This design was run with modified .lib files in place of the original ASAP7 PDK's. Gate delays, capacitances and power were changed (see the excerpt below), so these are not the results of the original ASAP7. The PDK's .lef, .gds and wire RC files are unchanged.

**src/rtl/cnn_loop_ctrl.sv**
```systemverilog
// Loop-nest sequencer for the Loop_cnn convolution datapath: walks output pixels and
// kernel taps, drives MAC clear/enable/last and buffer addresses, then writes each result.
module cnn_loop_ctrl #(
    parameter int IFM_W   = 6,
    parameter int K       = 3,
    parameter int STRIDE  = 1,
    parameter int MAC_LAT = 2,
    parameter int IFM_AW  = 6,
    parameter int WGT_AW  = 4,
    parameter int OFM_AW  = 4
) (
    input  logic              clk,
    input  logic              rst,
    input  logic              start,
    input  logic              dp_ready,
    output logic              busy,
    output logic              done,
    output logic              mac_clr,
    output logic              mac_en,
    output logic              mac_last,
    output logic [IFM_AW-1:0] ifm_addr,
    output logic [WGT_AW-1:0] wgt_addr,
    output logic              ofm_wr,
    output logic [OFM_AW-1:0] ofm_addr,
    output logic [2:0]        state_dbg
);

    localparam int OFM_W = (IFM_W - K) / STRIDE + 1;
    localparam int OW    = $clog2(OFM_W + 1);
    localparam int KW    = $clog2(K + 1);
    localparam int DW    = $clog2(MAC_LAT + 2);

    localparam logic [OW-1:0] O_MAX     = OW'(OFM_W - 1);
    localparam logic [KW-1:0] K_MAX     = KW'(K - 1);
    localparam logic [DW-1:0] DRAIN_MAX = DW'((MAC_LAT > 0) ? MAC_LAT - 1 : 0);

    typedef enum logic [2:0] {
        IDLE  = 3'd0,
        CLR   = 3'd1,
        MAC   = 3'd2,
        DRAIN = 3'd3,
        WRITE = 3'd4,
        DONE  = 3'd5
    } state_t;

    state_t          state;
    logic [OW-1:0]   ox;
    logic [OW-1:0]   oy;
    logic [KW-1:0]   kx;
    logic [KW-1:0]   ky;
    logic [DW-1:0]   drain;

    logic [IFM_AW-1:0] ifm_tap;
    logic [WGT_AW-1:0] wgt_tap;
    logic [OFM_AW-1:0] ofm_pix;
    logic              tap_last;
    logic              pix_last;

    // kx/ky always name the next tap still to be issued for the current pixel.
    always_comb begin
        ifm_tap  = (IFM_AW'(oy) * IFM_AW'(STRIDE) + IFM_AW'(ky)) * IFM_AW'(IFM_W)
                   + IFM_AW'(ox) * IFM_AW'(STRIDE) + IFM_AW'(kx);
        wgt_tap  = WGT_AW'(ky) * WGT_AW'(K) + WGT_AW'(kx);
        ofm_pix  = OFM_AW'(oy) * OFM_AW'(OFM_W) + OFM_AW'(ox);
        tap_last = (kx == K_MAX) && (ky == K_MAX);
        pix_last = (ox == O_MAX) && (oy == O_MAX);
    end

    assign state_dbg = state;

    // Handshake: dp_ready high at a clock edge grants one operand, which is presented
    // in the following cycle with mac_en=1; dp_ready low at the edge presents a bubble
    // (mac_en=0) and holds the tap counters and addresses unchanged.
    always_ff @(posedge clk) begin
        if (rst) begin
            state    <= IDLE;
            busy     <= 1'b0;
            done     <= 1'b0;
            mac_clr  <= 1'b0;
            mac_en   <= 1'b0;
            mac_last <= 1'b0;
            ifm_addr <= '0;
            wgt_addr <= '0;
            ofm_wr   <= 1'b0;
            ofm_addr <= '0;
            ox       <= '0;
            oy       <= '0;
            kx       <= '0;
            ky       <= '0;
            drain    <= '0;
        end else begin
            mac_clr  <= 1'b0;
            mac_en   <= 1'b0;
            mac_last <= 1'b0;
            ofm_wr   <= 1'b0;
            done     <= 1'b0;
            case (state)
                IDLE: begin
                    if (start) begin
                        state   <= CLR;
                        busy    <= 1'b1;
                        mac_clr <= 1'b1;
                        ox      <= '0;
                        oy      <= '0;
                        kx      <= '0;
                        ky      <= '0;
                    end
                end
                CLR, MAC: begin
                    if (state == MAC && mac_last) begin
                        drain <= '0;
                        if (MAC_LAT == 0) begin
                            state    <= WRITE;
                            ofm_wr   <= 1'b1;
                            ofm_addr <= ofm_pix;
                        end else begin
                            state <= DRAIN;
                        end
                    end else begin
                        state <= MAC;
                        if (dp_ready) begin
                            mac_en   <= 1'b1;
                            mac_last <= tap_last;
                            ifm_addr <= ifm_tap;
                            wgt_addr <= wgt_tap;
                            if (!tap_last) begin
                                if (kx == K_MAX) begin
                                    kx <= '0;
                                    ky <= ky + 1'b1;
                                end else begin
                                    kx <= kx + 1'b1;
                                end
                            end
                        end
                    end
                end
                DRAIN: begin
                    if (drain == DRAIN_MAX) begin
                        state    <= WRITE;
                        ofm_wr   <= 1'b1;
                        ofm_addr <= ofm_pix;
                    end else begin
                        drain <= drain + 1'b1;
                    end
                end
                WRITE: begin
                    if (pix_last) begin
                        state <= DONE;
                        done  <= 1'b1;
                        busy  <= 1'b0;
                    end else begin
                        if (ox == O_MAX) begin
                            ox <= '0;
                            oy <= oy + 1'b1;
                        end else begin
                            ox <= ox + 1'b1;
                        end
                        state   <= CLR;
                        mac_clr <= 1'b1;
                        kx      <= '0;
                        ky      <= '0;
                    end
                end
                DONE: begin
                    state <= IDLE;
                end
                default: begin
                    state <= IDLE;
                end
            endcase
        end
    end

endmodule

```
**config.mk**
```make
export PLATFORM = asap7
export DESIGN_NAME = cnn_loop_ctrl
export DESIGN_NICKNAME = d
export VERILOG_FILES = /design/src/rtl/cnn_loop_ctrl.sv
export SDC_FILE = /design/constraint.sdc
export NUM_CORES = 1
export LEC_CHECK = 0
export ABC_CLOCK_PERIOD_IN_PS = 690
export BC_NLDM_LIB_FILES = /design/modified/asap7sc7p5t_AO_RVT_FF_nldm_211120.lib /design/modified/asap7sc7p5t_INVBUF_RVT_FF_nldm_220122.lib /design/modified/asap7sc7p5t_OA_RVT_FF_nldm_211120.lib /design/modified/asap7sc7p5t_SIMPLE_RVT_FF_nldm_211120.lib /design/modified/asap7sc7p5t_SEQ_RVT_FF_nldm_220123.lib
export BUFFER_PORTS_ARGS = -buffer_cell BUFx2_ASAP7_75t_R
export CORE_MARGIN = 1.5
export CORE_UTILIZATION = 64
export CORNER = BC
export CTS_BUF_LIST = BUFx4_ASAP7_75t_R
export CTS_CLUSTER_SIZE = 28
export DETAILED_ROUTE_END_ITERATION = 8
export HOLD_SLACK_MARGIN = 6.0
export PLACE_DENSITY_LB_ADDON = 0.08
export SETUP_SLACK_MARGIN = 15.0
export SLEW_MARGIN = 10
export SYNTH_ARGS = -nofsm -noshare
export SYNTH_HDL_FRONTEND = slang
export SYNTH_SLANG_ARGS = --single-unit
```
**constraint.sdc**
```tcl
# times in ps, capacitances in fF
create_clock -name clk -period 690 [get_ports clk]
set_input_delay 138 -clock clk [delete_from_list [all_inputs] [get_ports clk]]
set_output_delay 138 -clock clk [all_outputs]
set_load 10 [all_outputs]
```
**asap7_excerpts/config.mk**
```make
# Some lines of asap7/config.mk
# A value set with ?= is a default, which the design's own settings replace.
export DONT_USE_CELLS          = *x1p*_ASAP7* *xp*_ASAP7*
export DONT_USE_CELLS          += SDF* ICG*
export PLACE_DENSITY ?= 0.60
export MIN_ROUTING_LAYER       ?= M2
export MIN_CLK_ROUTING_LAYER   ?= M4
export MAX_ROUTING_LAYER       ?= M7
```
**asap7_excerpts/tech.lef**
```lef
# Some lines of asap7/lef/asap7_tech_1x_201209.lef
LAYER M1
  TYPE ROUTING ;
  DIRECTION VERTICAL ;
  PITCH 0.036 ;
  WIDTH 0.018 ;
END M1
LAYER M2
  TYPE ROUTING ;
  DIRECTION HORIZONTAL ;
  WIDTH 0.018 ;
  PITCH 0.045 0.036 ;
END M2
LAYER M3
  TYPE ROUTING ;
  DIRECTION VERTICAL ;
  PITCH 0.036 ;
  WIDTH 0.018 ;
END M3
LAYER M4
  TYPE ROUTING ;
  DIRECTION HORIZONTAL ;
  PITCH 0.048 ;
  WIDTH 0.024 ;
END M4
LAYER M5
  TYPE ROUTING ;
  DIRECTION VERTICAL ;
  PITCH 0.048 ;
  WIDTH 0.024 ;
END M5
LAYER M6
  TYPE ROUTING ;
  DIRECTION HORIZONTAL ;
  PITCH 0.064 ;
  WIDTH 0.032 ;
END M6
LAYER M7
  TYPE ROUTING ;
  DIRECTION VERTICAL ;
  PITCH 0.064 ;
  WIDTH 0.032 ;
  TYPE ROUTING ;
  DIRECTION VERTICAL ;
END M7
# Some lines of asap7/lef/asap7sc7p5t_28_R_1x_220121a.lef
SITE asap7sc7p5t
  CLASS CORE ;
  SIZE 0.054 BY 0.270 ;
END asap7sc7p5t
```
**asap7_excerpts/setRC.tcl**
```tcl
# Some lines of asap7/setRC.tcl
# Resistance in kohm and capacitance in fF, per um of wire. Final timing uses extracted values instead.
set_layer_rc -layer M2 -resistance 4.62311E-02 -capacitance 1.84542E-01
set_layer_rc -layer M3 -resistance 3.63251E-02 -capacitance 1.53955E-01
set_layer_rc -layer M4 -resistance 2.03083E-02 -capacitance 1.89434E-01
set_layer_rc -layer M5 -resistance 1.93005E-02 -capacitance 1.71593E-01
set_layer_rc -layer M6 -resistance 1.18619E-02 -capacitance 1.76146E-01
set_layer_rc -layer M7 -resistance 1.25311E-02 -capacitance 1.47030E-01
set_wire_rc -signal -resistance 3.23151E-02 -capacitance 1.73323E-01
set_wire_rc -clock -resistance 5.13971E-02 -capacitance 1.44549E-01
```
**asap7_excerpts/modified/cells.lib**
```liberty
/* Modified .lib (not the original ASAP7 values) */
/* Excerpt of the modified library that the flow read. Cells: for some kinds of gate, the type with
   the most total area after synthesis (run 1). It also covers part of the worst setup path after
   synthesis (run 1). Delay tables are given for some arcs of that path, cut to the rows and columns
   near its slews and loads. Of an arc's conditions, only those that set its delay on the path are
   kept. The other tables are samples, cut to their first index points. Units and nominal
   conditions, the same in each file, are given once. Other cells, attributes and tables are
   omitted. */
/* /design/modified/asap7sc7p5t_AO_RVT_FF_nldm_211120.lib (modified) */
library (asap7sc7p5t_AO_RVT_FF_nldm_211120) {
  delay_model : table_lookup;
  capacitive_load_unit (1,ff);
  leakage_power_unit : "1pW";
  time_unit : "1ps";
  voltage_unit : "1V";
  nom_voltage : 0.77;
  lu_table_template (delay_template_7x7_x1) {
    variable_1 : input_net_transition;
    variable_2 : total_output_net_capacitance;
  }
  cell (AO21x1_ASAP7_75t_R) {
    area : 0.08748;
    leakage_power () {
      value : 54.9501;
    }
    pin (Y) {
      direction : output;
      function : "(A1 * A2) + (B)";
      max_capacitance : 46.08;
      timing () {
        related_pin : "A1";
        timing_sense : positive_unate;
        timing_type : combinational;
        cell_rise (delay_template_7x7_x1) {
          index_1 ("5, 10");
          index_2 ("0.72, 1.44");
          values ( \
            "10.9519, 12.9723", \
            "11.7317, 13.7554" \
          );
        }
      }
    }
    pin (A1) {
      direction : input;
      capacitance : 0.601408;
      rise_capacitance : 0.601408;
      fall_capacitance : 0.593249;
    }
    pin (A2) {
      direction : input;
      capacitance : 0.615148;
      rise_capacitance : 0.615148;
      fall_capacitance : 0.614981;
    }
    pin (B) {
      direction : input;
      capacitance : 0.615429;
      rise_capacitance : 0.608013;
      fall_capacitance : 0.615429;
    }
  }
}
/* /design/modified/asap7sc7p5t_INVBUF_RVT_FF_nldm_220122.lib (modified) */
library (asap7sc7p5t_INVBUF_RVT_FF_nldm_211120) {
  lu_table_template (delay_template_7x7_x1) {
    variable_1 : input_net_transition;
    variable_2 : total_output_net_capacitance;
  }
  power_lut_template (power_template_7x7_x1) {
    variable_1 : input_transition_time;
    variable_2 : total_output_net_capacitance;
  }
  cell (BUFx6f_ASAP7_75t_R) {
    area : 0.1458;
    leakage_power () {
      value : 216.572;
    }
    pin (Y) {
      direction : output;
      function : "A";
      max_capacitance : 184.32;
      timing () {
        related_pin : "A";
        timing_sense : positive_unate;
        timing_type : combinational;
        cell_fall (delay_template_7x7_x1) {
          index_1 ("20, 40");
          index_2 ("5.76, 11.52");
          values ( \
            "28.7547, 33.0641", \
            "35.9181, 40.4273" \
          );
        }
      }
    }
    pin (A) {
      direction : input;
      capacitance : 1.58646;
      rise_capacitance : 1.58646;
      fall_capacitance : 1.58225;
    }
  }
  cell (INVx1_ASAP7_75t_R) {
    area : 0.04374;
    leakage_power () {
      value : 24.7883;
    }
    pin (Y) {
      direction : output;
      function : "!A";
      max_capacitance : 46.08;
      timing () {
        related_pin : "A";
        timing_sense : negative_unate;
        timing_type : combinational;
        cell_fall (delay_template_7x7_x1) {
          index_1 ("10, 20, 40, 80");
          index_2 ("1.44, 2.88");
          values ( \
            "8.80975, 12.6204", \
            "11.2778, 15.9384", \
            "14.4485, 20.7507", \
            "18.3427, 26.6633" \
          );
        }
      }
      internal_power () {
        related_pin : "A";
        rise_power (power_template_7x7_x1) {
          index_1 ("5, 10, 20");
          index_2 ("0.72, 1.44, 2.88");
          values ( \
            "0.274761, 0.282978, 0.289721", \
            "0.264547, 0.269493, 0.274498", \
            "0.268115, 0.270047, 0.27166" \
          );
        }
      }
    }
    pin (A) {
      direction : input;
      capacitance : 0.670042;
      rise_capacitance : 0.670004;
      fall_capacitance : 0.670042;
    }
  }
}
/* /design/modified/asap7sc7p5t_OA_RVT_FF_nldm_211120.lib (modified) */
library (asap7sc7p5t_OA_RVT_FF_nldm_211120) {
  lu_table_template (delay_template_7x7_x1) {
    variable_1 : input_net_transition;
    variable_2 : total_output_net_capacitance;
  }
  cell (OA211x2_ASAP7_75t_R) {
    area : 0.11664;
    leakage_power () {
      value : 68.1194;
    }
    pin (Y) {
      direction : output;
      function : "(A1 * B * C) + (A2 * B * C)";
      max_capacitance : 92.16;
      timing () {
        related_pin : "B";
        timing_sense : positive_unate;
        timing_type : combinational;
        when : "(A1 * !A2 * C)";
        cell_rise (delay_template_7x7_x1) {
          index_1 ("10, 20, 40");
          index_2 ("1.44, 2.88");
          values ( \
            "19.7444, 22.4448", \
            "21.7514, 24.4523", \
            "24.8917, 27.6156" \
          );
        }
      }
    }
    pin (A1) {
      direction : input;
      capacitance : 0.519519;
      rise_capacitance : 0.515173;
      fall_capacitance : 0.519519;
    }
    pin (A2) {
      direction : input;
      capacitance : 0.547602;
      rise_capacitance : 0.547264;
      fall_capacitance : 0.547602;
    }
    pin (B) {
      direction : input;
      capacitance : 0.419536;
      rise_capacitance : 0.419536;
      fall_capacitance : 0.413079;
    }
    pin (C) {
      direction : input;
      capacitance : 0.429371;
      rise_capacitance : 0.429371;
      fall_capacitance : 0.421576;
    }
  }
}
/* /design/modified/asap7sc7p5t_SIMPLE_RVT_FF_nldm_211120.lib (modified) */
library (asap7sc7p5t_SIMPLE_RVT_FF_nldm_250407) {
  lu_table_template (delay_template_7x7) {
    variable_1 : input_net_transition;
    variable_2 : total_output_net_capacitance;
  }
  power_lut_template (power_template_7x7) {
    variable_1 : input_transition_time;
    variable_2 : total_output_net_capacitance;
  }
  cell (AND2x2_ASAP7_75t_R) {
    area : 0.08748;
    cell_leakage_power : 90.4756;
    leakage_power () {
      value : 90.4756;
    }
    pin (Y) {
      direction : output;
      function : "(A * B)";
      max_capacitance : 92.16;
      timing () {
        related_pin : "A";
        timing_sense : positive_unate;
        timing_type : combinational;
        cell_rise (delay_template_7x7) {
          index_1 ("5, 10");
          index_2 ("1.44, 2.88");
          values ( \
            "24.0421, 28.1588", \
            "25.6468, 29.7596" \
          );
        }
      }
    }
    pin (A) {
      direction : input;
      capacitance : 0.565527;
      rise_capacitance : 0.565527;
      fall_capacitance : 0.554236;
    }
    pin (B) {
      direction : input;
      capacitance : 0.577011;
      rise_capacitance : 0.576139;
      fall_capacitance : 0.577011;
    }
  }
  cell (FAx1_ASAP7_75t_R) {
    area : 0.20412;
    cell_leakage_power : 88.7123;
    leakage_power () {
      value : 88.7123;
    }
    pin (CON) {
      direction : output;
      function : "(!A * !B) + (!A * !CI) + (!B * !CI)";
      max_capacitance : 46.08;
    }
    pin (SN) {
      direction : output;
      function : "(A * B * !CI) + (A * !B * CI) + (!A * B * CI) + (!A * !B * !CI)";
      max_capacitance : 46.08;
      timing () {
        related_pin : "CON";
        timing_sense : negative_unate;
        timing_type : combinational_fall;
        when : "(A * B * !CI)";
        cell_fall (delay_template_7x7) {
          index_1 ("40, 80, 160, 320");
          index_2 ("0.72, 1.44, 2.88, 5.76");
          values ( \
            "16.0411, 20.6878, 28.1185, 39.8827", \
            "19.9731, 26.1389, 36.1029, 51.7236", \
            "24.415, 32.5738, 45.8841, 66.8716", \
            "28.6135, 39.4249, 57.0018, 85.0731" \
          );
        }
      }
    }
    pin (A) {
      direction : input;
      capacitance : 2.22718;
      rise_capacitance : 2.22718;
      fall_capacitance : 2.22513;
    }
    pin (B) {
      direction : input;
      capacitance : 2.44376;
      rise_capacitance : 2.44019;
      fall_capacitance : 2.44376;
    }
    pin (CI) {
      direction : input;
      capacitance : 1.79991;
      rise_capacitance : 1.79745;
      fall_capacitance : 1.79991;
    }
  }
  cell (NAND2x1_ASAP7_75t_R) {
    area : 0.08748;
    cell_leakage_power : 49.6555;
    leakage_power () {
      value : 49.6555;
    }
    pin (Y) {
      direction : output;
      function : "(!A) + (!B)";
      max_capacitance : 46.08;
      timing () {
        related_pin : "A";
        timing_sense : negative_unate;
        timing_type : combinational;
        cell_rise (delay_template_7x7) {
          index_1 ("20, 40");
          index_2 ("0.72, 1.44");
          values ( \
            "11.3108, 13.5156", \
            "15.1731, 18.0068" \
          );
        }
      }
    }
    pin (A) {
      direction : input;
      capacitance : 1.14372;
      rise_capacitance : 1.14372;
      fall_capacitance : 1.10803;
    }
    pin (B) {
      direction : input;
      capacitance : 1.14538;
      rise_capacitance : 1.14368;
      fall_capacitance : 1.14538;
    }
  }
  cell (NOR2x1_ASAP7_75t_R) {
    area : 0.08748;
    cell_leakage_power : 21.1015;
    leakage_power () {
      value : 21.1015;
    }
    pin (Y) {
      direction : output;
      function : "(!A * !B)";
      max_capacitance : 46.08;
      timing () {
        related_pin : "A";
        timing_sense : negative_unate;
        timing_type : combinational;
        cell_rise (delay_template_7x7) {
          index_1 ("5, 10");
          index_2 ("0.72, 1.44, 2.88");
          values ( \
            "7.13901, 9.12662, 13.0141", \
            "8.42133, 10.4724, 14.3794" \
          );
        }
      }
    }
    pin (A) {
      direction : input;
      capacitance : 1.32912;
      rise_capacitance : 1.28436;
      fall_capacitance : 1.32912;
    }
    pin (B) {
      direction : input;
      capacitance : 1.34711;
      rise_capacitance : 1.34711;
      fall_capacitance : 1.34472;
    }
  }
  cell (OR2x4_ASAP7_75t_R) {
    area : 0.11664;
    pin (Y) {
      direction : output;
      function : "(A) + (B)";
      max_capacitance : 184.32;
      timing () {
        related_pin : "B";
        timing_sense : positive_unate;
        timing_type : combinational;
        cell_fall (delay_template_7x7) {
          index_1 ("5, 10, 20, 40");
          index_2 ("2.88, 5.76");
          values ( \
            "20.1367, 22.6668", \
            "21.4742, 24.0009", \
            "24.2438, 26.763", \
            "29.5024, 32.0234" \
          );
        }
      }
    }
    pin (A) {
      direction : input;
      capacitance : 0.73346;
      rise_capacitance : 0.717804;
      fall_capacitance : 0.73346;
    }
    pin (B) {
      direction : input;
      capacitance : 0.732061;
      rise_capacitance : 0.732061;
      fall_capacitance : 0.731325;
    }
  }
  cell (OR3x1_ASAP7_75t_R) {
    area : 0.08748;
    cell_leakage_power : 71.3506;
    leakage_power () {
      value : 71.3506;
    }
    pin (Y) {
      direction : output;
      function : "(A) + (B) + (C)";
      max_capacitance : 46.08;
    }
    pin (A) {
      direction : input;
      capacitance : 0.83673;
      rise_capacitance : 0.83673;
      fall_capacitance : 0.835158;
    }
    pin (B) {
      direction : input;
      capacitance : 0.784879;
      rise_capacitance : 0.769869;
      fall_capacitance : 0.784879;
    }
    pin (C) {
      direction : input;
      capacitance : 0.827223;
      rise_capacitance : 0.810449;
      fall_capacitance : 0.827223;
    }
  }
  cell (XNOR2x2_ASAP7_75t_R) {
    area : 0.16038;
    cell_leakage_power : 103.425;
    leakage_power () {
      value : 103.425;
    }
    pin (Y) {
      direction : output;
      function : "(A * B) + (!A * !B)";
      max_capacitance : 92.16;
      timing () {
        related_pin : "A";
        timing_sense : non_unate;
        timing_type : combinational;
        cell_rise (delay_template_7x7) {
          index_1 ("40, 80, 160");
          index_2 ("1.44, 2.88");
          values ( \
            "32.7242, 35.4931", \
            "37.8317, 40.6072", \
            "45.2701, 48.0671" \
          );
        }
      }
      internal_power () {
        related_pin : "B";
        rise_power (power_template_7x7) {
          index_1 ("5, 10");
          index_2 ("1.44, 2.88");
          values ( \
            "1.56314, 1.58781", \
            "1.5482, 1.5714" \
          );
        }
      }
    }
    pin (A) {
      direction : input;
      capacitance : 1.14717;
      rise_capacitance : 1.14038;
      fall_capacitance : 1.14717;
    }
    pin (B) {
      direction : input;
      capacitance : 1.0752;
      rise_capacitance : 1.0752;
      fall_capacitance : 0.97331;
    }
  }
}
/* /design/modified/asap7sc7p5t_SEQ_RVT_FF_nldm_220123.lib (modified) */
library (asap7sc7p5t_SEQ_RVT_FF_nldm_220123) {
  lu_table_template (delay_template_7x7) {
    variable_1 : input_net_transition;
    variable_2 : total_output_net_capacitance;
  }
  power_lut_template (passive_power_template_7x1) {
    variable_1 : input_transition_time;
  }
  cell (DFFHQNx1_ASAP7_75t_R) {
    area : 0.2916;
    leakage_power () {
      value : 149.191;
    }
    pin (QN) {
      direction : output;
      function : "IQN";
      max_capacitance : 46.08;
      timing () {
        related_pin : "CLK";
        timing_sense : non_unate;
        timing_type : rising_edge;
        cell_fall (delay_template_7x7) {
          index_1 ("5, 10, 20");
          index_2 ("0.72, 1.44, 2.88, 5.76");
          values ( \
            "45.1094, 50.1046, 58.1917, 70.5957", \
            "47.2444, 52.2439, 60.333, 72.7356", \
            "51.0454, 56.0463, 64.1269, 76.5335" \
          );
        }
      }
    }
    pin (CLK) {
      direction : input;
      capacitance : 0.652512;
      rise_capacitance : 0.646811;
      fall_capacitance : 0.652512;
      internal_power () {
        when : "(!D * !QN)";
        fall_power (passive_power_template_7x1) {
          index_1 ("5, 10");
          values ( \
            "0.948919, 0.94126" \
          );
        }
      }
    }
    pin (D) {
      direction : input;
      capacitance : 0.776687;
      rise_capacitance : 0.776687;
      fall_capacitance : 0.77407;
    }
    ff (IQN,IQNN) {
      clocked_on : "CLK";
      next_state : "!D";
    }
  }
}
```
Results with the modified .lib:
---- Cells and area after synthesis (run 1), for the excerpt's cell types ----
cells by type
  cell type         count  area (um^2)
  DFFHQNx1          35     10.206
  INVx1             39     1.706
  XNOR2x2           10     1.604
  AO21x1            17     1.487
  BUFx6f            10     1.458
  OA211x2           12     1.400
  NAND2x1           15     1.312
  AND2x2            11     0.962
  FAx1              3      0.612
  NOR2x1            6      0.525
  OR3x1             5      0.437
  OR2x4             1      0.117
  other types (24)  78     9.112
  all cells         242    30.939

---- Slew, load and delay along the worst setup path after synthesis (run 1) ----
No wires, ideal clock.
launch
  path kind ............................... reg2reg
  launch clock arrival .................... 0.0 ps
arc by arc
  cell type  arc        edge in and out  input transition (ps)  load capacitance (fF)  arc delay (ps)  output arrival (ps)
  DFFHQNx1   CLK to QN  rise to fall     0.0                    1.58                   48.8            48.8
  BUFx6f     A to Y     fall to fall     25.3                   9.46                   33.5            82.2
  OR2x4      B to Y     fall to fall     19.0                   1.80                   23.0            105.2
  FAx1       CI to CON  fall to rise     8.2                    4.77                   41.4            146.7
  FAx1       CON to SN  rise to fall     88.7                   2.97                   37.7            184.4
  XNOR2x2    A to Y     fall to rise     66.1                   1.65                   36.5            220.8
  XNOR2x2    B to Y     rise to fall     13.2                   1.80                   33.0            253.8
  FAx1       CI to CON  fall to rise     12.7                   0.67                   18.0            271.7
  INVx1      A to Y     rise to fall     29.2                   1.80                   14.1            285.8
  FAx1       CI to CON  fall to rise     17.3                   3.36                   36.1            322.0
  FAx1       CON to SN  rise to fall     61.9                   1.11                   21.2            343.1
  NAND2x1    A to Y     fall to rise     29.6                   0.42                   12.1            355.2
  OA211x2    B to Y     rise to rise     12.1                   0.78                   18.9            374.2
at the end point
  data arrival time ....................... 374.2 ps
  required time ........................... 668.5 ps
  slack ................................... 294.4 ps

Results with the modified .lib:
==> metrics.txt, run 1 <==
Ant. Diodes 0; min-delay src ifm_addr[4]$_SDFFE_PP0P_; area of the multi-input gates around 17 um^2; M4 Usage GRT 0.01767; Total GRT Usage 0.06105; H-tree Lvls 2; Crit. End Element primary output; final hold violations 0; GR M3 Demand/Resource 0.1194; DP Area approximately 32 um^2; Antenna Nets Post-Route 0; RD Place Congestion about 0.54; Final Setup Violations 0; sequential cell area 10.21 um^2; CP Launch Type register; initial drt markers 58; WL final 485 um; Final nets around 260; r2r startpoint ky[0]$_SDFFE_PP0P_; origin of the worst setup path state_dbg[2]$_SDFFE_PP0P_; latest clock arrival within the worst-skew pair 70 ps; Die Area about 100 um^2; grt total ovfl 0; Worst Hold Class reg -> reg; most common cell after layout, fill and taps aside INVx1; hpwl dp about 360 um; fin util 0.7050; CTS tree built; Power Dens Cells 9836 mW/mm^2; post-layout min period 441.0 ps; worst setup path endpoint state_dbg[2]; Netlist Area Pre-Place ~31 um^2; Setup TNS Final 0 ps; WP data required between 500 and 600 ps; Max-slew headroom 0.5634; Synth Instances ~240; register area share after synthesis 0.3299; WL M3 234 um; WHS 55.94 ps; synth top area cells DFFHQNx1 (33%), INVx1 (5.5%), XNOR2x2 (5.2%); Core ar. between 40 and 50 um^2; first-pass detailed-route iteration total 2; Main synth FF type DFFHQNx1; clk sink count 35; unrepaired setup endpoints after global routing no; detailed-route DRC error count 0; status completed; area leader, netlist DFFHQNx1; cts bufs inserted 5; Yosys top cell area share 0.3299; Final Cell Area 32.89 um^2; MaxCap Viol Count 0; FILL cells 276; synthesis-to-finish area growth 6.314%; flops & latches, synth 35; CP arrival 303 ps; Placement Setup Slack between 200 and 300 ps; critical path class reg -> out; # IOs 27; fmax around 2300 MHz; Worst Reg-to-Reg Cells 9; Initial Utilization 0.6631; share of cells above drive strength 1 0.3643; postcts setup bufs 0; final worst setup slack roughly 250 ps; clk buf depth 2; Synthesized Nets 249; synth unique cells 36; busiest grt layer M2; Leakage roughly 17 nW; Avg WL per Cell 1.575 um; Avg Synthesized Cell Area 0.1278 um^2; PortBufs 26; Die H 9.952 um; largest net degree at the start of global routing 21; clock edge transition at the registers on the reported setup and hold paths 28 ps; Hold Buf Count CTS 0; Final Skew around 4.0 ps; Root Driver BUFx4; worst reg2reg setup slack 260 ps; via/cell ratio about 6.5; DR vias 2002; Slew @ Worst Pin 139.7 ps; PostCTS Resize Cnt 0; Peak VDD IR roughly 0.0017 V; first-pass GRT wire length 795 um; chip width around 10 um; asr flop ratio synth 0; M4 routed WL 24 um; Max Slew Vio Count 0; std cell rows 25; post-route clock period utilization 0.6392; wire length on M2 between 200 and 250 um; commonest cells after routing, fill and taps aside INVx1 (41), DFFHQNx1 (35), BUFx2 (26), AO21x1 (17), NAND2x1 (15); CP max FO 17; M2 Use GR 0.1419; r2r endpoint ifm_addr[3]$_SDFFE_PP0P_; vias in the first global route around 1800; yosys warns 1
==> worst max-delay path, stage by stage, from the launching register on <==
cell and delay [ps]:
DFFHQNx1 115, INVx1 52, BUFx2 63
==> Yosys cell counts, drive strengths merged, types with 3 or more instances <==
cell type / instances
AND2: 13
NAND2: 15
XNOR2: 10
AOI21: 11
OA21: 11
OR2: 3
DFFHQN: 35
AND4: 8
AO21: 17
NOR2: 8
XOR2: 7
OA211: 12
BUF: 18
INV: 39
OR3: 6
AND3: 9
FA: 3
==> logic make-up after synthesis <==
kind of cell | after synthesis | share of synthesized area
adders and majority gates | 5 | 0.02828
xor gates and xnor gates | 17 | 0.08860
and+or+nand+nor | 69 | 0.2172
buffers and inverters | 57 | 0.1221
DFF | 35 | 0.3299
AOI/OAI and AO/OA | 59 | 0.2139
==> per-stage QoR <==
| stage | instances | power [mW] |
|---|---|---|
| finish | 308 | 0.3235 |
| global route | 308 | 0.3314 |
| CTS | 308 | 0.3243 |
| detailed placement | 300 | 0.2766 |
| global placement | 300 | 0.2763 |
| floorplan | 242 | 0.2685 |
==> layer usage <==
metal | up-vias | part of all wire
M3 | 83 | 0.48
M5 | 0 | 0.029
M1 | 820 | -
M2 | 1078 | 0.44
M6 | 0 | 0
M7 | - | 0
M4 | 21 | 0.049
==> how the worst min path moves through the flow <==
| stage | end | slack (ps) | cells after the start |
|---|---|---|---|
| 6_report | ifm_addr[4]$_SDFFE_PP0P_ | 56 | 2 |
| 5_1_grt | ifm_addr[4]$_SDFFE_PP0P_ | 59 | 2 |
| 4_1_cts | ifm_addr[4]$_SDFFE_PP0P_ | 56 | 2 |
| 3_5_place_dp | ifm_addr[4]$_SDFFE_PP0P_ | 54 | 2 |
| 3_3_place_gp | ifm_addr[4]$_SDFFE_PP0P_ | 54 | 2 |
| 2_1_floorplan | ifm_addr[5]$_SDFFE_PP0P_ | 51 | 1 |
==> flip-flops by register name (all words and copies together), names as in the netlist, 2 cells and up <==
name	cells
ky	2
ox	3
oy	3
ifm_addr	6
wgt_addr	4
ofm_addr	4
kx	2
state_dbg	3
drain	2
==> area by class of cell <==
| class | instances | area share |
|---|---|---|
| clock buffer | 5 | 0.01551 |
| clock inverter | 3 | 0.004876 |
| inverter | 39 | 0.05186 |
| multi-input combinational | 150 | 0.5155 |
| sequential | 35 | 0.3103 |
| tap | 50 | 0.04433 |
| timing repair buffer | 26 | 0.05762 |
==> power by group <==
part	switching (mW)	internal (mW)
Combinational	0.0740	0.0656
Clock	0.0301	0.0210
Sequential	0.00966	0.123
Total	0.114	0.210
Note: power is estimated with default switching activity, not from simulation.
==> inputs of run 2 (changes only) <==
--- a/config.mk
+++ b/config.mk
@@ -5,11 +5,11 @@
 export SDC_FILE = /design/constraint.sdc
 export NUM_CORES = 1
 export LEC_CHECK = 0
-export ABC_CLOCK_PERIOD_IN_PS = 690
+export ABC_CLOCK_PERIOD_IN_PS = 380
 export BC_NLDM_LIB_FILES = /design/modified/asap7sc7p5t_AO_RVT_FF_nldm_211120.lib /design/modified/asap7sc7p5t_INVBUF_RVT_FF_nldm_220122.lib /design/modified/asap7sc7p5t_OA_RVT_FF_nldm_211120.lib /design/modified/asap7sc7p5t_SIMPLE_RVT_FF_nldm_211120.lib /design/modified/asap7sc7p5t_SEQ_RVT_FF_nldm_220123.lib
 export BUFFER_PORTS_ARGS = -buffer_cell BUFx2_ASAP7_75t_R
 export CORE_MARGIN = 1.5
-export CORE_UTILIZATION = 64
+export CORE_UTILIZATION = 54
 export CORNER = BC
 export CTS_BUF_LIST = BUFx4_ASAP7_75t_R
 export CTS_CLUSTER_SIZE = 28
==> constraint.sdc (replaced) <==
# times in ps, capacitances in fF
create_clock -name clk -period 380 [get_ports clk]
set_input_delay 76 -clock clk [delete_from_list [all_inputs] [get_ports clk]]
set_output_delay 76 -clock clk [all_outputs]
set_load 10 [all_outputs]
Results with the modified .lib:
==> run 2 against run 1 <==
Die area grew 13%. Global-route usage shrank 0.14 points. First-iteration DRC count shrank 29%. Setup slack lost 220 ps. Via count grew 0.20%. Largest cell class unchanged.
==> metrics.txt, run 2 (synthesis gave the netlist of run 1 again) <==
Avg WL per Cell 1.627 um (+3.3%); r2r endpoint ifm_addr[3]$_SDFFE_PP0P_; clk sink count 35 (unchanged); Final Setup Violations 0 (unchanged); post-route clock period utilization 0.9172; PostCTS Resize Cnt 0 (unchanged); Core ar. 54.72 um^2 (+17%); std cell rows 27 (+8.0%); unrepaired setup endpoints after global routing no; Crit. path cell count 9 (+7); Top delay family on crit path XOR/XNOR gates; Max-slew headroom 0.7155 (+0.1521); Final Skew 4.359 ps (+0.3994 ps); MaxCap Viol Count 0 (unchanged); Peak VDD IR 0.002915 V (+69%); Critical Path, Cell by Cell BUFx3 > XNOR2x2 > XNOR2x2 > XNOR2x2 > FAx1 > INVx1 > FAx1 > NAND2x1 > OA211x2; PortBufs 26 (unchanged); CP peak stage delay 65 ps (-50 ps); Root Driver BUFx4; Worst Reg-to-Reg Cells 9 (unchanged); synthesis-to-finish area growth 10.46%; WP data required 443 ps (-109 ps); H-tree Lvls 2 (unchanged); Ant. Diodes 0 (unchanged); Critical-path top delay cell DFFHQNx1; most common cell after layout, fill and taps aside INVx1; biggest regs ifm_addr: 6 flops, ofm_addr: 4 flops, wgt_addr: 4 flops; Hold Buf Count CTS 0 (unchanged); DR vias 2006 (+0.20%); Total GRT Usage 0.05965 (-0.001396); r2r startpoint oy[0]$_SDFFE_PP0P_; WP buf/inv 2 (unchanged); post-layout min period around 350 ps; status completed; vias in the first global route 1859 (+4.4%); first-pass GRT wire length 859 um (+8.1%); clock edge transition at the registers on the reported setup and hold paths 31 ps (+2 ps); first-pass detailed-route iteration total 4 (+2); clk buf depth 2 (unchanged); largest net degree at the start of global routing 14 (-33%); CP arrival 412 ps (+109 ps); Antenna Nets Post-Route 0 (unchanged); Top reg by flops ifm_addr; cts bufs inserted 5 (unchanged); Final nets 276 (+4.5%); commonest cells after routing, fill and taps aside INVx1 (39), DFFHQNx1 (35), BUFx2 (26), AO21x1 (17), NAND2x1 (15); origin of the worst setup path oy[0]$_SDFFE_PP0P_; WHS 31.59 ps (-24.34 ps); WL final 527 um (+8.7%); latest clock arrival within the worst-skew pair 71 ps (about the same); Initial Utilization 0.5654 (-0.09771); CP max FO 7 (-10); # IOs 27 (unchanged); via/cell ratio 6.191 (-4.7%); fmax 2869 MHz; CP Launch Type register; DP Area 33.36 um^2 (+3.5%); Worst Hold Class in -> reg; Crit. End Element register; critical path class reg -> reg; share of cells above drive strength 1 0.4000 (+0.03566); grt total ovfl 0 (unchanged); chip width 10.57 um (+6.2%); Die Area 111.7 um^2 (+13%); hpwl dp 393.7 um (+10%); worst reg2reg setup slack 31 ps (-229 ps); Final Cell Area 34.18 um^2 (+3.9%); Slew @ Worst Pin 91.03 ps (-48.69 ps); final hold violations 0 (unchanged); Max Slew Vio Count 0 (unchanged); detailed-route DRC error count 0 (unchanged); CP most frequent cell XNOR2x2; worst setup path endpoint ifm_addr[3]$_SDFFE_PP0P_; initial drt markers 41 (-29%); Leakage 18.39 nW (+8.5%); max reg flops 6 (unchanged); RD Place Congestion 0.5247 (-3.2%); Die H 10.57 um (+6.2%); Power Dens Cells 17520 mW/mm^2 (+78%); CTS tree built
run 2: tightest hold or removal path: cells and delay by family:
kind                   cells  cell delay, ps
AO/OA/AOI/OAI              2              20
buffers and inverters      1              18
AND/OR/NAND/NOR            1               7
run 2: repair_timing:
| item | CTS | global route |
|---|---|---|
| endpoints found under the hold margin | 0 | 0 |
| endpoints found under the setup margin | 3 | 0 |
| setup buffers | 1 | 0 |
run 2: how the worst min path moves through the flow:
stage | startpoint | end | depth (start not counted)
finish | start | busy$_SDFFE_PP0P_ | 4
global route | start | busy$_SDFFE_PP0P_ | 4
CTS | start | busy$_SDFFE_PP0P_ | 4
detailed placement | ifm_addr[5]$_SDFFE_PP0P_ | ifm_addr[5]$_SDFFE_PP0P_ | 1
global placement | ifm_addr[4]$_SDFFE_PP0P_ | ifm_addr[4]$_SDFFE_PP0P_ | 2
floorplan | ifm_addr[5]$_SDFFE_PP0P_ | ifm_addr[5]$_SDFFE_PP0P_ | 1
run 2: routing by layer:
| metal | global-route usage | part of all wire | routed length (um) |
|---|---|---|---|
| M7 | 0 | 0 | 0 |
| M6 | 0 | 0 | 0 |
| M5 | 0.01351 | 0.025 | 13 |
| M4 | 0.02250 | 0.063 | 33 |
| M3 | 0.1167 | 0.46 | 243 |
| M2 | 0.1361 | 0.45 | 237 |
run 2: stage by stage:
step                power [mW]  std cells  worst slack (ps)  setup TNS [ps]  utilization
floorplan               0.4880        242            -14.30          -35.48            -
global placement        0.5049        315             15.29               0       0.6096
detailed placement      0.5052        315             8.799               0       0.6096
CTS                     0.6010        324             29.23               0       0.6246
global route            0.6134        324             16.08               0       0.6246
finish                  0.5989        324             31.46               0       0.6246
run 2: where the power goes:
part	leakage (nW)	total, mW	internal (mW)	switching (mW)
clock	0.427	0.102	0.0410	0.0607
sequential	5.67	0.237	0.224	0.0133
combinational	12.3	0.260	0.121	0.139
run 2: final cells by class:
class                      count  area, um^2
multi-input combinational    150       17.01
clock buffer                   5      0.5103
clock inverter                 3      0.2187
sequential                    35       10.21
inverter                      39       1.706
timing repair buffer          38       2.945
tap                           54       1.575
fill                         324       20.54
==> inputs of run 3 (changes only) <==
--- a/config.mk
+++ b/config.mk
@@ -5,11 +5,11 @@
 export SDC_FILE = /design/constraint.sdc
 export NUM_CORES = 1
 export LEC_CHECK = 0
-export ABC_CLOCK_PERIOD_IN_PS = 380
+export ABC_CLOCK_PERIOD_IN_PS = 370
 export BC_NLDM_LIB_FILES = /design/modified/asap7sc7p5t_AO_RVT_FF_nldm_211120.lib /design/modified/asap7sc7p5t_INVBUF_RVT_FF_nldm_220122.lib /design/modified/asap7sc7p5t_OA_RVT_FF_nldm_211120.lib /design/modified/asap7sc7p5t_SIMPLE_RVT_FF_nldm_211120.lib /design/modified/asap7sc7p5t_SEQ_RVT_FF_nldm_220123.lib
 export BUFFER_PORTS_ARGS = -buffer_cell BUFx2_ASAP7_75t_R
 export CORE_MARGIN = 1.5
-export CORE_UTILIZATION = 54
+export CORE_UTILIZATION = 60
 export CORNER = BC
 export CTS_BUF_LIST = BUFx4_ASAP7_75t_R
 export CTS_CLUSTER_SIZE = 28
==> constraint.sdc (replaced) <==
# times in ps, capacitances in fF
create_clock -name clk -period 370 [get_ports clk]
set_input_delay 74 -clock clk [delete_from_list [all_inputs] [get_ports clk]]
set_output_delay 74 -clock clk [all_outputs]
set_load 10 [all_outputs]
Results with the modified .lib:
==> run 3 against run 2 <==
Combinational power rose by 3%. Routed wire length rose by 0.76%. Sequential power rose by 3%. First-iteration DRC count rose by 17%. Cell count fell by 0.31%. Via count rose by 5.3%. Worst hold slack got worse by 2.4 ps. Global-route usage rose by 0.72 points. Count of clock-buffer cells in the layout did not move. Non-clock buffer count rose by 1. Sequential cell count did not move.
==> metrics.txt, run 3 (synthesis gave the netlist of run 1 again) <==
WL final 531 um (+0.76%); initial drt markers 48 (+17%); CP max FO 4 (-3); Worst Reg-to-Reg Cells 9 (unchanged); r2r endpoint ifm_addr[4]$_SDFFE_PP0P_; Hold Buf Count CTS 0 (unchanged); r2r startpoint oy[0]$_SDFFE_PP0P_; Die Area 103.6 um^2 (-7.2%); detailed-route DRC error count 0 (unchanged); clock share of power 0.180 (+0.010); DR vias 2112 (+5.3%); via/cell ratio 6.539 (+5.6%); Leakage 18.79 nW (+2.1%); FILL cells 277 (-15%); status completed; first-pass detailed-route iteration total 4 (unchanged); Final nets 277 (+0.36%); Slew @ Worst Pin 90.90 ps (-0.1381 ps); Critical-path top delay cell DFFHQNx1; Avg WL per Cell 1.644 um (+1.1%); unrepaired setup endpoints after global routing yes; biggest regs ifm_addr: 6 flops, ofm_addr: 4 flops, wgt_addr: 4 flops; Final Skew 4.774 ps (+0.4154 ps); Critical Path, Cell by Cell OR2x6 > FAx1 > XNOR2x2 > XNOR2x2 > FAx1 > INVx1 > FAx1 > XOR2x2 > AOI21x1; Crit. End Element register; most common cell after layout, fill and taps aside INVx1; CP Launch Type register; worst setup path endpoint ifm_addr[4]$_SDFFE_PP0P_; Die H 10.18 um (-3.7%); latest clock arrival within the worst-skew pair 72 ps (about the same); Ant. Diodes 0 (unchanged); clk sink count 35 (unchanged); std cell rows 26 (-3.7%); WP buf/inv 1 (-1); placed cells 313 (-0.63%); RD Place Congestion 0.5552 (+5.8%); final cell count without fillers 323 (-0.31%); Setup TNS Final 0 ps (unchanged); total power 0.6215 mW (+3.8%); CTS tree built; # IOs 27 (unchanged); final hold violations 0 (unchanged); synthesis-to-finish area growth 11.78%; Total GRT Usage 0.06685 (+0.007200); grt total ovfl 0 (unchanged); CP arrival 407 ps (-4 ps); Max Slew Vio Count 0 (unchanged); largest net degree at the start of global routing 18 (+4); clock edge transition at the registers on the reported setup and hold paths 31 ps (about the same); first-pass GRT wire length 878 um (+2.2%); CP most frequent cell FAx1; commonest cells after routing, fill and taps aside INVx1 (39), DFFHQNx1 (35), BUFx2 (26), AO21x1 (17), NAND2x1 (15); PortBufs 26 (unchanged); hpwl dp 396.4 um (+0.69%); Worst Hold Class in -> reg; Root Driver BUFx4; fin util 0.6911 (+0.06658); clk buf depth 2 (unchanged); Crit. path cell count 9 (unchanged); Max-slew headroom 0.7159 (about the same); H-tree Lvls 2 (unchanged); cts bufs inserted 5 (unchanged); internal power 0.3997 mW (+3.6%); DP Area 33.30 um^2 (-0.17%); post-route clock period utilization 0.9420 (+0.02485); vias in the first global route 1932 (+3.9%); Final Cell Area 34.58 um^2 (+1.2%); chip width 10.18 um (-3.7%); Top delay family on crit path XOR/XNOR gates; Top reg by flops ifm_addr; Comb pwr share 0.429 (-0.005); Final Setup Violations 0 (unchanged); max reg flops 6 (unchanged); origin of the worst setup path oy[0]$_SDFFE_PP0P_; CP peak stage delay 68 ps (+3 ps); fmax 2869 MHz (about the same); Power Dens Cells 17970 mW/mm^2 (+2.6%); Core ar. 50.04 um^2 (-8.6%); worst reg2reg setup slack 21 ps (-10 ps); Peak VDD IR 0.003373 V (+16%); MaxCap Viol Count 0 (unchanged); Sw Share 0.3569 (+0.0008128); Initial Utilization 0.6183 (+0.05288); post-layout min period 348.6 ps (+0.02120 ps); critical path class reg -> reg; WP data required 429 ps (-14 ps); sw power 0.2218 mW (+4.0%); share of cells above drive strength 1 0.4022 (+0.002214); Antenna Nets Post-Route 0 (unchanged); sequential share of power 0.391 (-0.005)
==> run 3: cell count changes in the layout (fill, tap and decap cells not counted), sizes merged <==
cell | previous run | this run
BUF | 43 | 44
CKINVDC | 0 | 1
INV | 42 | 41
==> run 3: metal layers <==
layer	vias to the layer above	wire length [um]	part of all wire	global-route usage
M1	847	-	-	-
M2	1144	213	0.40	0.1450
M3	100	268	0.50	0.1367
M4	21	34	0.064	0.02284
M5	0	15	0.028	0.01993
M6	0	0	0	0
M7	-	0	0	0
==> run 3: cell type report <==
cell class | instances | area [um^2] | share of cell area
inverter | 39 | 1.706 | 0.04933
tap | 52 | 1.516 | 0.04384
multi-input combinational | 150 | 17.01 | 0.4920
clock inverter | 3 | 0.4811 | 0.01391
sequential | 35 | 10.21 | 0.2951
clock buffer | 5 | 0.5103 | 0.01476
timing repair buffer | 39 | 3.149 | 0.09106
==> run 3: worst min path at each step <==
| stage | start | to | cells after the start |
|---|---|---|---|
| 3_3_place_gp | ifm_addr[4]$_SDFFE_PP0P_ | ifm_addr[4]$_SDFFE_PP0P_ | 2 |
| 4_1_cts | start | busy$_SDFFE_PP0P_ | 4 |
| 3_5_place_dp | ifm_addr[5]$_SDFFE_PP0P_ | ifm_addr[5]$_SDFFE_PP0P_ | 1 |
| 6_report | start | busy$_SDFFE_PP0P_ | 4 |
| 5_1_grt | start | busy$_SDFFE_PP0P_ | 4 |
| 2_1_floorplan | ifm_addr[5]$_SDFFE_PP0P_ | ifm_addr[5]$_SDFFE_PP0P_ | 1 |
==> run 3: power by group through the flow <==
stage | logic, mW | registers (mW) | clock network, mW
CTS | 0.268 | 0.243 | 0.113
finish | 0.267 | 0.243 | 0.112
global placement | 0.266 | 0.251 | 0
detailed placement | 0.267 | 0.251 | 0
global route | 0.275 | 0.245 | 0.118
floorplan | 0.256 | 0.245 | 0
==> run 3: metrics by stage <==
| step | setup WS [ps] | hold slack, ps |
|---|---|---|
| after floorplan | -24.30 | 51.08 |
| after global placement | 5.723 | 53.57 |
| after detailed placement | -0.9132 | 54.38 |
| after CTS | 15.57 | 27.51 |
| after global routing | 12.67 | 27.88 |
| final | 21.44 | 29.21 |
==> run 3: what timing repair did <==
item	4_1_cts	5_1_grt
pin swaps	1	1
endpoints found under the setup margin	3	3
gates resized for setup	0	2
setup buffers	1	1
==> run 3: worst reg2reg max path: stages (launching register included) <==
cell and delay, ps:
DFFHQNx1 68, OR2x6 24, FAx1 52, XNOR2x2 36, XNOR2x2 34, FAx1 19
INVx1 14, FAx1 38, XOR2x2 41, AOI21x1 8
